<file path="src/rtl/key_scan.sv">
// key_scan: 4-column x 3-row active-low keypad scanner with frame debounce.
// Drives one row low at a time, samples the synchronized columns at the end
// of each row dwell, assembles a 12-bit frame (bit = row*4 + col) and commits
// it to `key` once DB_FRAMES identical frames have been seen.
// Optional feature: define KEY_SCAN_GHOST_EN to reject frames with more than
// two pressed keys, where matrix ghosting can produce phantom keys.
module key_scan #(
   parameter int unsigned SCAN_DIV  = 1000,
   parameter int unsigned DB_FRAMES = 4
) (
   input  logic        clk,
   input  logic        rst_n,
   input  logic [3:0]  col_n,
   output logic [2:0]  row_n,
   output logic [11:0] key,
   output logic        key_vld
);

   localparam int unsigned DwW  = $clog2(SCAN_DIV);
   localparam int unsigned CntW = $clog2(DB_FRAMES);

   localparam logic [DwW-1:0]  DwLast  = DwW'(SCAN_DIV - 1);
   localparam logic [CntW-1:0] CntLast = CntW'(DB_FRAMES - 1);

   typedef enum logic [1:0] {
      StRow0,
      StRow1,
      StRow2
   } row_state_e;

   // Column synchronizer
   logic [3:0]      col_meta_q;
   logic [3:0]      col_s_q;

   // Row scan
   row_state_e      state_q, state_d;
   logic [DwW-1:0]  dwell_q, dwell_d;
   logic [2:0]      row_n_q, row_n_d;
   logic            sample;

   // Frame assembly: rows 0 and 1 are held until row 2 completes the frame
   logic [7:0]      frm_q, frm_d;
   logic [3:0]      col_hit;
   logic [11:0]     frame;
   logic            frame_done;
   logic            frame_ok;

   // Debounce
   logic [11:0]     cand_q, cand_d;
   logic [CntW-1:0] cnt_q, cnt_d;
   logic [CntW-1:0] cnt_inc;
   logic [11:0]     key_q, key_d;
   logic            key_vld_q, key_vld_d;

   // Two-flop synchronizer on the asynchronous column inputs
   always_ff @(posedge clk or negedge rst_n) begin
      if (!rst_n) begin
         col_meta_q <= 4'b1111;
         col_s_q    <= 4'b1111;
      end else begin
         col_meta_q <= col_n;
         col_s_q    <= col_meta_q;
      end
   end

   // Row FSM next state: each row lasts SCAN_DIV cycles, sampled on the last
   always_comb begin
      state_d = state_q;
      dwell_d = dwell_q + DwW'(1);
      sample  = 1'b0;
      if (dwell_q == DwLast) begin
         dwell_d = '0;
         sample  = 1'b1;
         case (state_q)
            StRow0:  state_d = StRow1;
            StRow1:  state_d = StRow2;
            StRow2:  state_d = StRow0;
            default: state_d = StRow0;
         endcase
      end
   end

   // Row drive is registered from the next state so it changes with the FSM
   always_comb begin
      row_n_d = 3'b110;
      case (state_d)
         StRow0:  row_n_d = 3'b110;
         StRow1:  row_n_d = 3'b101;
         StRow2:  row_n_d = 3'b011;
         default: row_n_d = 3'b110;
      endcase
   end

   // Row FSM state, dwell counter and row drive registers
   always_ff @(posedge clk or negedge rst_n) begin
      if (!rst_n) begin
         state_q <= StRow0;
         dwell_q <= '0;
         row_n_q <= 3'b110;
      end else begin
         state_q <= state_d;
         dwell_q <= dwell_d;
         row_n_q <= row_n_d;
      end
   end

   // Capture the active row's closed columns into the partial frame
   always_comb begin
      col_hit    = ~col_s_q;
      frm_d      = frm_q;
      frame      = {col_hit, frm_q};
      frame_done = sample && (state_q == StRow2);
      if (sample) begin
         case (state_q)
            StRow0:  frm_d[3:0] = col_hit;
            StRow1:  frm_d[7:4] = col_hit;
            default: frm_d      = frm_q;
         endcase
      end
   end

   // Partial frame register
   always_ff @(posedge clk or negedge rst_n) begin
      if (!rst_n) begin
         frm_q <= '0;
      end else begin
         frm_q <= frm_d;
      end
   end

`ifdef KEY_SCAN_GHOST_EN
   logic [3:0] ones;

   // Count pressed keys in the completed frame; more than two risks ghosting
   always_comb begin
      ones = '0;
      for (int i = 0; i < 12; i++) begin
         ones = ones + {3'b000, frame[i]};
      end
   end

   assign frame_ok = (ones <= 4'd2);
`else
   assign frame_ok = 1'b1;
`endif

   // Debounce update on the edge that completes each frame.
   // The frame that loads `cand` counts as the first identical frame, so the
   // commit happens on the frame that brings the count up to DB_FRAMES-1.
   always_comb begin
      cand_d    = cand_q;
      cnt_d     = cnt_q;
      key_d     = key_q;
      key_vld_d = 1'b0;
      cnt_inc   = (cnt_q == CntLast) ? cnt_q : (cnt_q + CntW'(1));
      if (frame_done) begin
         if (!frame_ok) begin
            cnt_d = '0;
         end else if (frame != cand_q) begin
            cand_d = frame;
            cnt_d  = '0;
         end else begin
            cnt_d = cnt_inc;
            if ((cnt_inc == CntLast) && (cand_q != key_q)) begin
               key_d     = cand_q;
               key_vld_d = 1'b1;
            end
         end
      end
   end

   // Debounce candidate, count and published key registers
   always_ff @(posedge clk or negedge rst_n) begin
      if (!rst_n) begin
         cand_q    <= '0;
         cnt_q     <= '0;
         key_q     <= '0;
         key_vld_q <= 1'b0;
      end else begin
         cand_q    <= cand_d;
         cnt_q     <= cnt_d;
         key_q     <= key_d;
         key_vld_q <= key_vld_d;
      end
   end

   assign row_n   = row_n_q;
   assign key     = key_q;
   assign key_vld = key_vld_q;

endmodule
</file>
<file path="config.mk">
export PLATFORM = ihp-sg13g2
export DESIGN_NAME = key_scan
export DESIGN_NICKNAME = d
export VERILOG_FILES = /design/src/rtl/key_scan.sv
export SDC_FILE = /design/constraint.sdc
export NUM_CORES = 1
export LEC_CHECK = 0
export BUFFER_PORTS_ARGS = -buffer_cell sg13g2_buf_2
export CAP_MARGIN = 20
export CORE_UTILIZATION = 52
export CTS_CLUSTER_SIZE = 6
export DETAILED_ROUTE_END_ITERATION = 7
export GPL_TIMING_DRIVEN = 1
export PLACE_DENSITY_LB_ADDON = 0.15
export SLEW_MARGIN = 20
export SYNTH_ARGS = -nofsm -noshare
export SYNTH_HDL_FRONTEND = slang
export SYNTH_SLANG_ARGS = --single-unit
</file>
<file path="constraint.sdc">
create_clock -name clk -period 1.4 [get_ports clk]
set_input_delay 0.07 -clock clk [delete_from_list [all_inputs] [get_ports clk]]
set_output_delay 0.07 -clock clk [all_outputs]
set_load 0.03 [all_outputs]
</file>
== After elaboration in Yosys (flattened, before gate mapping) ==
Cells that the tools add are included.
Widths: inputs -> output; s select.

* Add/sub/neg operators: 2
* Equal/unequal tests: 9
* Multiplexer cells: 10
* Bitwise gates (word level): 2
* Reductions and logical operators: 7

{| class="wikitable"
|+ Operators by type and width
! kind !! count
|-
| $ne 12x12->1 || 2
|-
| $add 10x1->10 const B || 1
|-
| $eq 10x10->1 const B || 1
|-
| $mux 10 || 1
|-
| $eq 2x2->1 const B || 4
|-
| $mux 2 || 3
|-
| $pmux 3 s2 || 1
|-
| $reduce_and 2->1 || 3
|-
| $eq 2x1->1 const B || 2
|-
| $mux 1 || 4
|-
| $not 4->4 || 1
|-
| $pmux 2 s2 || 1
|-
| $reduce_and 3->1 || 1
|-
| $add 2x1->2 const B || 1
|-
| $logic_and 1x1->1 || 2
|-
| $logic_not 2->1 || 1
|-
| $not 1->1 || 1
|}

* Register bits: 58
* Input bits: 6
* Output and inout bits: 16

== Depth between registers and ports, before layout ==
Gate-level depths: netlist (run 1).

* Depth in word-level cells: 7
* Gate-level depth with buffers: 7
* Mapped depth without buffers: 5

== Least setup slack after synthesis (run 1) ==
No wires, ideal clock.

* Path type: reg2reg
* Start: reg dwell_q[0]
* End: reg key_q[0], in the netlist key[0]
* Setup time: 120 ps
* Arrival: 1285 ps
* Slack: -5 ps
* Stages on the path, launching flop included: 8
* Path buffers: 2
* Cell sequence: dfrbpq_1 nand3_1 nor4_2 and3_1 buf_2 nand4_1 buf_4 mux2_1

* Longest elaborated chain between the ends: 4

{| class="wikitable"
|+ RTL lines
! element !! RTL line !! RTL
|-
| start: declaration || 37 || <nowiki>logic [DwW-1:0] dwell_q, dwell_d;</nowiki>
|-
| start signal: assignment || 102 || <nowiki>dwell_q <= dwell_d;</nowiki>
|-
| $eq 10x10->1 || 71 || <nowiki>if (dwell_q == DwLast) begin</nowiki>
|-
| $mux 1 || 71 ||
|-
| $logic_and 1x1->1 || 112 || <nowiki>frame_done = sample && (state_q == StRow2);</nowiki>
|-
| $reduce_and 3->1 (no source line) || -- ||
|-
| end signal: assignment || 182 || <nowiki>key_q <= key_d;</nowiki>
|-
| end: declaration || 52 || <nowiki>logic [11:0] key_q, key_d;</nowiki>
|}

No other way between the ends.
A chain may end at the register's enable or synchronous reset.

== Worst setup path after layout (run 1) ==
* Start: reg dwell_q[8]
* End: reg cand_q[9]

* Longest elaborated chain between the ends: 4

{| class="wikitable"
|+ RTL lines
! element !! RTL line !! RTL
|-
| $eq 10x10->1 || 71 ||
|-
| $mux 1 || 71 ||
|-
| $logic_and 1x1->1 || 112 ||
|-
| $reduce_and 2->1 (no source line) || -- ||
|-
| end signal: assignment || 180 || <nowiki>cand_q <= cand_d;</nowiki>
|-
| end: declaration || 49 || <nowiki>logic [11:0] cand_q, cand_d;</nowiki>
|}

No other way between the ends.

==> metrics, run 1 <==
Reg power frac 61.8%; share of layout cells above drive strength 1 18.77%; dpl hpwl 4842 um; Cells after DPL 230; RSZ-0062 raised after global routing yes; Peak VDD IR 0.004194 V; antenna viol nets, final 0; Post-Place Cell Area 4832 um2; Post-Route WL 6421 um; vias in the first global route 1,579; DRT iter0 DRCs 70; Layout Cells excl Fill 261; Antenna diodes 0; # IOs 22; most frequent cells in the layout dfrbpq_1 (58), mux2_1 (32), buf_2 (27); Core Region 8404 um2; CP endpoint kind flip-flop; main area contributors after synthesis dfrbpq_1 (63%), mux2_1 (13%), xnor2_1 (5.8%); Avg Synthesized Cell Area 23.88 um2; wire per inst 24.60 um; DRT Pass-1 Iters 4; Max Cap Violations 0; DRC Markers 0; worst slack, placed 72.29 ps; max_slew headroom 90.31%; total power 3.622 mW; Pint 3.124 mW; RD Place Congestion 0.4543; combinational share of power 1.3%; largest net degree at the start of global routing 17; H-tree Lvls 4; row count 24; Die Span Y 127.9 um; Die ar. 16,360 um2; Critical Path AT 1530 ps; port bufs 21; commonest non-fill, non-tap cell in the layout dfrbpq_1; clock root cell buf_4; grt total ovfl 0; antenna violations before repair 0; final hold violations 0; status finished with violations; Vias/cell 5.801; pins over their fanout limit 1; area share of the largest cell type after synthesis 63.30%; register area share after synthesis 63.30%; pwr/cell area 672.1 nW/um2; min Tclk post-route 1324 ps; Worst Hold Class reg -> reg; setup TNS 0 ps; Clock Power Share 36.9%; first-pass GRT wire length 10,240 um; Setup crit start kind flip-flop; Synth Warn # 1; Synth Register Bits 58; Worst-Margin Slew 242.8 ps; Cell Area, Synth 4489 um2; Initial Utilization 53.41%; Pins Over Slew Limit 0; period utilization 94.58%; Leak 223.0 nW; Skew-Pair Late Insertion Delay 330 ps; # clock sinks 58; switching share of power 13.73%; Clock Skew 7.448 ps; die width 127.9 um; final worst setup slack 75.95 ps; WP data required 1610 ps; post-synthesis cell count 188; Fill cells 406; Well-Tap Cells 0; Psw 497.3 uW; CTS tree built; syn_nets 194; Max Clk Rate 755.3 MHz; CTS Buf Count 17; cell area after layout 5389 um2; Clk pin slew, worst setup/hold paths 30 ps; fin nets 263; CTS Buffer Depth 2; most area-hungry cell type in the Yosys netlist dfrbpq_1; Cell variety after synth 23; failing checks max-fanout violations; number of setup violations in the final report 0; Tot GR Track Use 5.955%; area grow syn2layout 20.05%; vias 1,514; CP Class reg -> reg; crit path max fanout 7
[synth_stat cells]
cell type  number
nor4_1          3
nor2_1          8
xor2_1         16
buf_1           4
or2_1           2
buf_2           1
o21ai_1         3
inv_1          10
mux2_1         32
buf_4           1
nand3b_1        1
dfrbpq_1       58
and4_1          1
xnor2_1        18
and3_1          2
nand3_1         4
nor3_1          4
a21o_1          3
and2_1          1
nand2_1         6
nand2b_1        3
nor4_2          1
nand4_1         6
[per-stage QoR]
| stage | hold WS (ps) | util (%) |
|---|---|---|
| after floorplan | 120.8 | - |
| after global placement | 177.9 | 57.49 |
| after detailed placement | 180.0 | 57.49 |
| after CTS | 192.8 | 63.51 |
| after global routing | 176.9 | 64.12 |
| final | 188.5 | 64.12 |
[layer usage]
| metal | GRT usage, % | routed length (um) |
|---|---|---|
| Metal4 | 0 | 6 |
| Metal5 | 0 | 0 |
| Metal2 | 16.65 | 3998 |
| Metal3 | 8.200 | 2416 |
[worst paths after layout]
path	startpoint	end	slack, ps	cells after the start
setup / recovery	dwell_q[8]	cand_q[9]	80	6
hold / removal	col_meta_q[3]	col_s_q[3]	190	0
min in group asynchronous	rst_n	dwell_q[0]	320	2
max in group asynchronous	rst_n	frm_q[0]	590	4
hold reg to reg	col_meta_q[3]	col_s_q[3]	190	0
setup reg to reg	dwell_q[8]	cand_q[9]	80	6
[critical path, stage by stage (launching register included)]
cell      delay [ps]
dfrbpq_1         210
nand4_1          170
nor4_2           180
and3_1           170
buf_1            160
buf_4            160
mux2_1           160
[power by group through the flow]
stage / sequential [mW] / combinational, mW / clock (mW)
2_1_floorplan: 2.26 / 0.00513 / 0
3_3_place_gp: 2.26 / 0.0374 / 0
3_5_place_dp: 2.26 / 0.0392 / 0
4_1_cts: 2.24 / 0.0477 / 1.36
5_1_grt: 2.24 / 0.0531 / 1.44
6_report: 2.24 / 0.0479 / 1.34
[area by class of cell]
class | count | area (um2) | share of cell area, %
repair buffers | 56 | 515.3 | 9.562
multi-input cells | 114 | 1553 | 28.82
clock inverters | 6 | 32.66 | 0.6061
inverters | 10 | 54.43 | 1.010
clock buffers | 17 | 391.9 | 7.273
flip-flops and latches | 58 | 2841 | 52.73
[cell families after synthesis]
family                    share of synthesized area [%]
xor gates and xnor gates                          10.99
DFF                                               63.30
muxes                                             12.93
buffers and inverters                             2.385
and+or+nand+nor                                   8.933
AOI/OAI and AO/OA                                 1.455
[flip-flops by register name (all words and copies together), names as in the netlist]
register / cells
row_n: 3
key: 12
cand_q: 12
col_meta_q: 4
col_s_q: 4
frm_q: 8
key_vld: 1
dwell_q: 10
cnt_q: 2
state_q: 2
[timing repair]
item                                   4_1_cts  5_1_grt
gates resized for setup                      0        6
setup endpoints to repair                    0       28
setup buffers                                0        3
hold buffers                                 5        0
endpoints found under the hold margin        6        0
Power figures use the tool's default switching activity.
==> run 2: changes to the inputs <==
- ABC_CLOCK_PERIOD_IN_PS: unset -> 1400
- PLACE_DENSITY: unset -> 0.76
- PLACE_DENSITY_LB_ADDON: 0.15 -> unset
==> run 2 against run 1 <==
The flow still finishes with violations (max-fanout violations); maximum frequency grew 2.6%; global-route usage shrank 0.53 points; hold slack gained 3.5 ps; clock power is essentially flat; power shrank 0.37%; worst setup slack gained 33 ps; sequential power is essentially flat; sequential cell count is the same; utilization shrank 1.2 points; clock skew shrank 4.0 ps; combinational power shrank 8.4%; first-iteration DRC count shrank 36%; critical path type unchanged.
==> metrics, run 2 (synthesis gave the netlist of run 1 again) <==
dpl hpwl 4187 um; CTS Buffer Depth 2; antenna violations before repair 0; # clock sinks 58; WP data required 1610 ps; vias 1,400; Worst-Margin Slew 217.1 ps; Psw 485.6 uW; status finished with violations; clock root cell buf_4; Peak VDD IR 0.004790 V; total power 3.609 mW; crit path max fanout 6; commonest non-fill, non-tap cell in the layout dfrbpq_1; Initial Utilization 53.41%; Pins Over Slew Limit 0; combinational share of power 1.2%; CP Class reg -> reg; setup TNS 0 ps; delay-heaviest family, CP simple AND/OR/NAND/NOR gates; # IOs 22; CP endpoint kind flip-flop; Clk pin slew, worst setup/hold paths 30 ps; Clock Power Share 36.8%; RSZ-0062 raised after global routing no; Core Region 8404 um2; DRC Markers 0; CP dominant cell by count nand4_1; switching share of power 13.46%; Setup crit start kind flip-flop; antenna viol nets, final 0; DRT Pass-1 Iters 4; Worst Hold Class reg -> reg; Max Clk Rate 774.7 MHz; Skew-Pair Late Insertion Delay 330 ps; Layout Cells excl Fill 251; Reg power frac 62.0%; DRT iter0 DRCs 45; number of setup violations in the final report 0; port bufs 21; Vias/cell 5.578; Post-Route WL 5581 um; footprint of the multi-input gates 1544 um2; Core Util, Final 62.93%; Critical-path top delay cell dfrbpq_1; failing checks max-fanout violations; area grow syn2layout 17.83%; Cells after DPL 223; Max Cap Violations 0; CTS tree built; H-tree Lvls 4; max_slew headroom 91.34%; row count 24; pins over their fanout limit 1; Die Span Y 127.9 um; final hold violations 0; largest net degree at the start of global routing 17; CTS Buf Count 17; Leak 231.0 nW; Fill cells 402; die width 127.9 um; share of layout cells above drive strength 1 17.53%; period utilization 92.20%; CP cell instances nand4_1 > nor4_2 > and3_1 > nand4_1 > buf_2 > mux2_1; Clock Skew 3.447 ps; Pint 3.123 mW; most frequent cells in the layout dfrbpq_1 (58), mux2_1 (32), buf_2 (25); Tot GR Track Use 5.422%; Critical Path AT 1500 ps; grt total ovfl 0; vias in the first global route 1,470; wire per inst 22.24 um; number of buffers and inverters on the critical path 1; Antenna diodes 0; min Tclk post-route 1291 ps; Die ar. 16,360 um2; first-pass GRT wire length 9252 um; biggest cell delay along the critical path 210 ps; pwr/cell area 682.3 nW/um2; fin nets 253; RD Place Congestion 0.4530; FF+latch area 2841 um2; Well-Tap Cells 0
-- run 2: cell count changes in the layout (fill, tap and decap cells not counted), sizes merged --
cell	delta
buf	-10
-- run 2: cell type report --
type	count	share of cell area, %
clock inverters	6	0.6175
inverters	10	1.029
clock buffers	17	7.410
multi-input cells	114	29.19
repair buffers	46	8.027
flip-flops and latches	58	53.72
-- run 2: power by group through the flow --
stage | combinational (mW) | sequential [mW] | clock, mW
floorplan | 0.00513 | 2.26 | 0
global placement | 0.0359 | 2.26 | 0
detailed placement | 0.0364 | 2.26 | 0
CTS | 0.0449 | 2.24 | 1.36
global route | 0.0489 | 2.24 | 1.43
finish | 0.0439 | 2.24 | 1.33
-- run 2: path summary, 6_finish.rpt --
kind | depth (start not counted) | slack (ps) | start | to
min in group asynchronous | 2 | 290 | rst_n | frm_q[7]
max | 6 | 110 | dwell_q[7] | key[4]
min | 0 | 190 | col_meta_q[0] | col_s_q[0]
max reg2reg | 6 | 110 | dwell_q[7] | key[4]
min reg2reg | 0 | 190 | col_meta_q[0] | col_s_q[0]
max in group asynchronous | 4 | 620 | rst_n | key[2]
-- run 2: routing by layer --
metal	track usage, %	routed length (um)
Metal2	14.52	3211
Metal3	7.867	2275
Metal4	0.1168	94
Metal5	0	0
-- run 2: repair_timing --
item	4_1_cts	5_1_grt
endpoints found under the hold margin	5	0
gates resized for setup	0	4
setup buffers	0	0
setup endpoints to repair	0	27
hold buffers	5	0
-- run 2: stage by stage --
stage	setup WS (ps)	hold slack, ps	cell area [um2]
5_1_grt	9.582	180.7	5289
6_report	109.1	192.0	5289
3_5_place_dp	37.51	178.2	4774
4_1_cts	26.80	192.6	5280
2_1_floorplan	16.24	120.8	4489
3_3_place_gp	83.14	177.7	4774
==> run 3: changes to the inputs <==
- SETUP_SLACK_MARGIN: unset -> 0.3
==> run 3 against run 2 <==
The run still ends with max-fanout violations unresolved; worst setup slack got worse by 11 ps; maximum frequency decreased by 0.87%; largest cell class unchanged; via count grew 14%; non-clock buffer count rose by 31; sequential power about the same.
==> metrics, run 3 (synthesis gave the netlist of run 1 again) <==
status finished with violations; failing checks max-fanout violations; die width 127.9 um; most frequent cells in the layout buf_1 (41), dfrbpq_1 (37), mux2_1 (32); DRC Markers 0; DRT Pass-1 Iters 4; Fill cells 363; switching share of power 14.22%; share of layout cells above drive strength 1 29.51%; final hold violations 0; pins over their fanout limit 1; Pins Over Slew Limit 0; RSZ-0062 raised after global routing yes; Die ar. 16,360 um2; min Tclk post-route 1302 ps; Reg2Reg Depth 6; Core Region 8404 um2; fin nets 284; Well-Tap Cells 0; largest net degree at the start of global routing 17; area grow syn2layout 29.18%; Peak VDD IR 0.009429 V; CP endpoint kind flip-flop; RD Place Congestion 0.4549; port bufs 21; WP data required 1610 ps; Setup crit start kind flip-flop; CTS tree built; first-pass GRT wire length 10,750 um; vias in the first global route 1,675; Critical Path AT 1510 ps; Antenna diodes 0; vias 1,602; H-tree Lvls 4; number of setup violations in the final report 0; dpl hpwl 4359 um; Tot GR Track Use 6.228%; CTS Buf Count 17; crit path max fanout 5; Initial Utilization 53.41%; Clock Skew 2.703 ps; grt total ovfl 0; Core Util, Final 69.00%; Post-Route WL 7020 um; pwr/cell area 639.0 nW/um2; Clk pin slew, worst setup/hold paths 30 ps; max_slew headroom 91.15%; Reg power frac 60.5%; Clock Power Share 38.1%; wire per inst 24.38 um; clock root cell buf_4; Leak 210.4 nW; # IOs 22; CP Class reg -> reg; Pint 3.178 mW; r2r setup slk 100 ps; Worst-Margin Slew 221.9 ps; antenna viol nets, final 0; Vias/cell 5.563; Skew-Pair Late Insertion Delay 330 ps; Hold Crit Depth 0; period utilization 93.01%; CTS Buffer Depth 2; Max Clk Rate 768.0 MHz; Psw 527.1 uW; combinational share of power 1.4%; # clock sinks 58; commonest non-fill, non-tap cell in the layout buf_1; total power 3.705 mW; Max Cap Violations 0; DRT iter0 DRCs 95; Die Span Y 127.9 um; Worst Hold Class reg -> reg; antenna violations before repair 0; Min Hold Slack 191.5 ps; row count 24
run 3: path summary, 6_finish.rpt:
kind,startpoint,endpoint
setup / recovery,cand_q[4],key[11]
hold / removal,col_meta_q[3],col_s_q[3]
setup reg to reg,cand_q[4],key[11]
hold reg to reg,col_meta_q[3],col_s_q[3]
max in group asynchronous,rst_n,cand_q[7]
min in group asynchronous,rst_n,col_s_q[3]
run 3: what timing repair did:
action / CTS / global route
pin swaps: 5 / 13
hold endpoints to repair: 8 / 0
resized for setup: 18 / 33
hold buffers: 5 / 0
endpoints found under the setup margin: 39 / 46
setup buffers: 16 / 13
run 3: critical path, cell delays in order (launching register included):
cell	delay [ps]
dfrbpq_2	200
xnor2_1	90
nand4_1	240
nor3_2	180
nand4_1	180
buf_2	160
mux2_1	140
run 3: layer usage:
layer	vias to the layer above	track usage [%]	share of wire [%]	wire length, um
Metal5	-	0	0	0
Metal4	0	0.1168	2.9	204
Metal3	27	8.844	38	2651
Metal2	703	16.94	59	4164
Metal1	872	-	-	-
run 3: layout make-up:
type                    count  area (um2)  share of cell area, %
clock buffers              23       435.5                  7.509
clock inverters             6       32.66                 0.5632
inverters                  10       54.43                 0.9387
multi-input cells         114        1584                  27.32
flip-flops and latches     58        2879                  49.66
repair buffers             77       812.9                  14.02
run 3: power by group through the flow:
stage	sequential [mW]	clock (mW)	combinational [mW]
floorplan	2.26	0	0.00513
global placement	2.26	0	0.0404
detailed placement	2.26	0	0.0409
CTS	2.24	1.45	0.0498
global route	2.24	1.53	0.0554
finish	2.24	1.41	0.0505
run 3: per-stage QoR:
stage / TNS, ps / instances / cell area, um2 / setup slack (ps)
5_1_grt: -1.426 / 288 / 5799 / -1.426
4_1_cts: 0 / 275 / 5528 / 148.0
6_report: 0 / 288 / 5799 / 97.84
3_3_place_gp: 0 / 225 / 4797 / 77.56
3_5_place_dp: 0 / 225 / 4797 / 82.22
2_1_floorplan: 0 / 188 / 4496 / 73.91
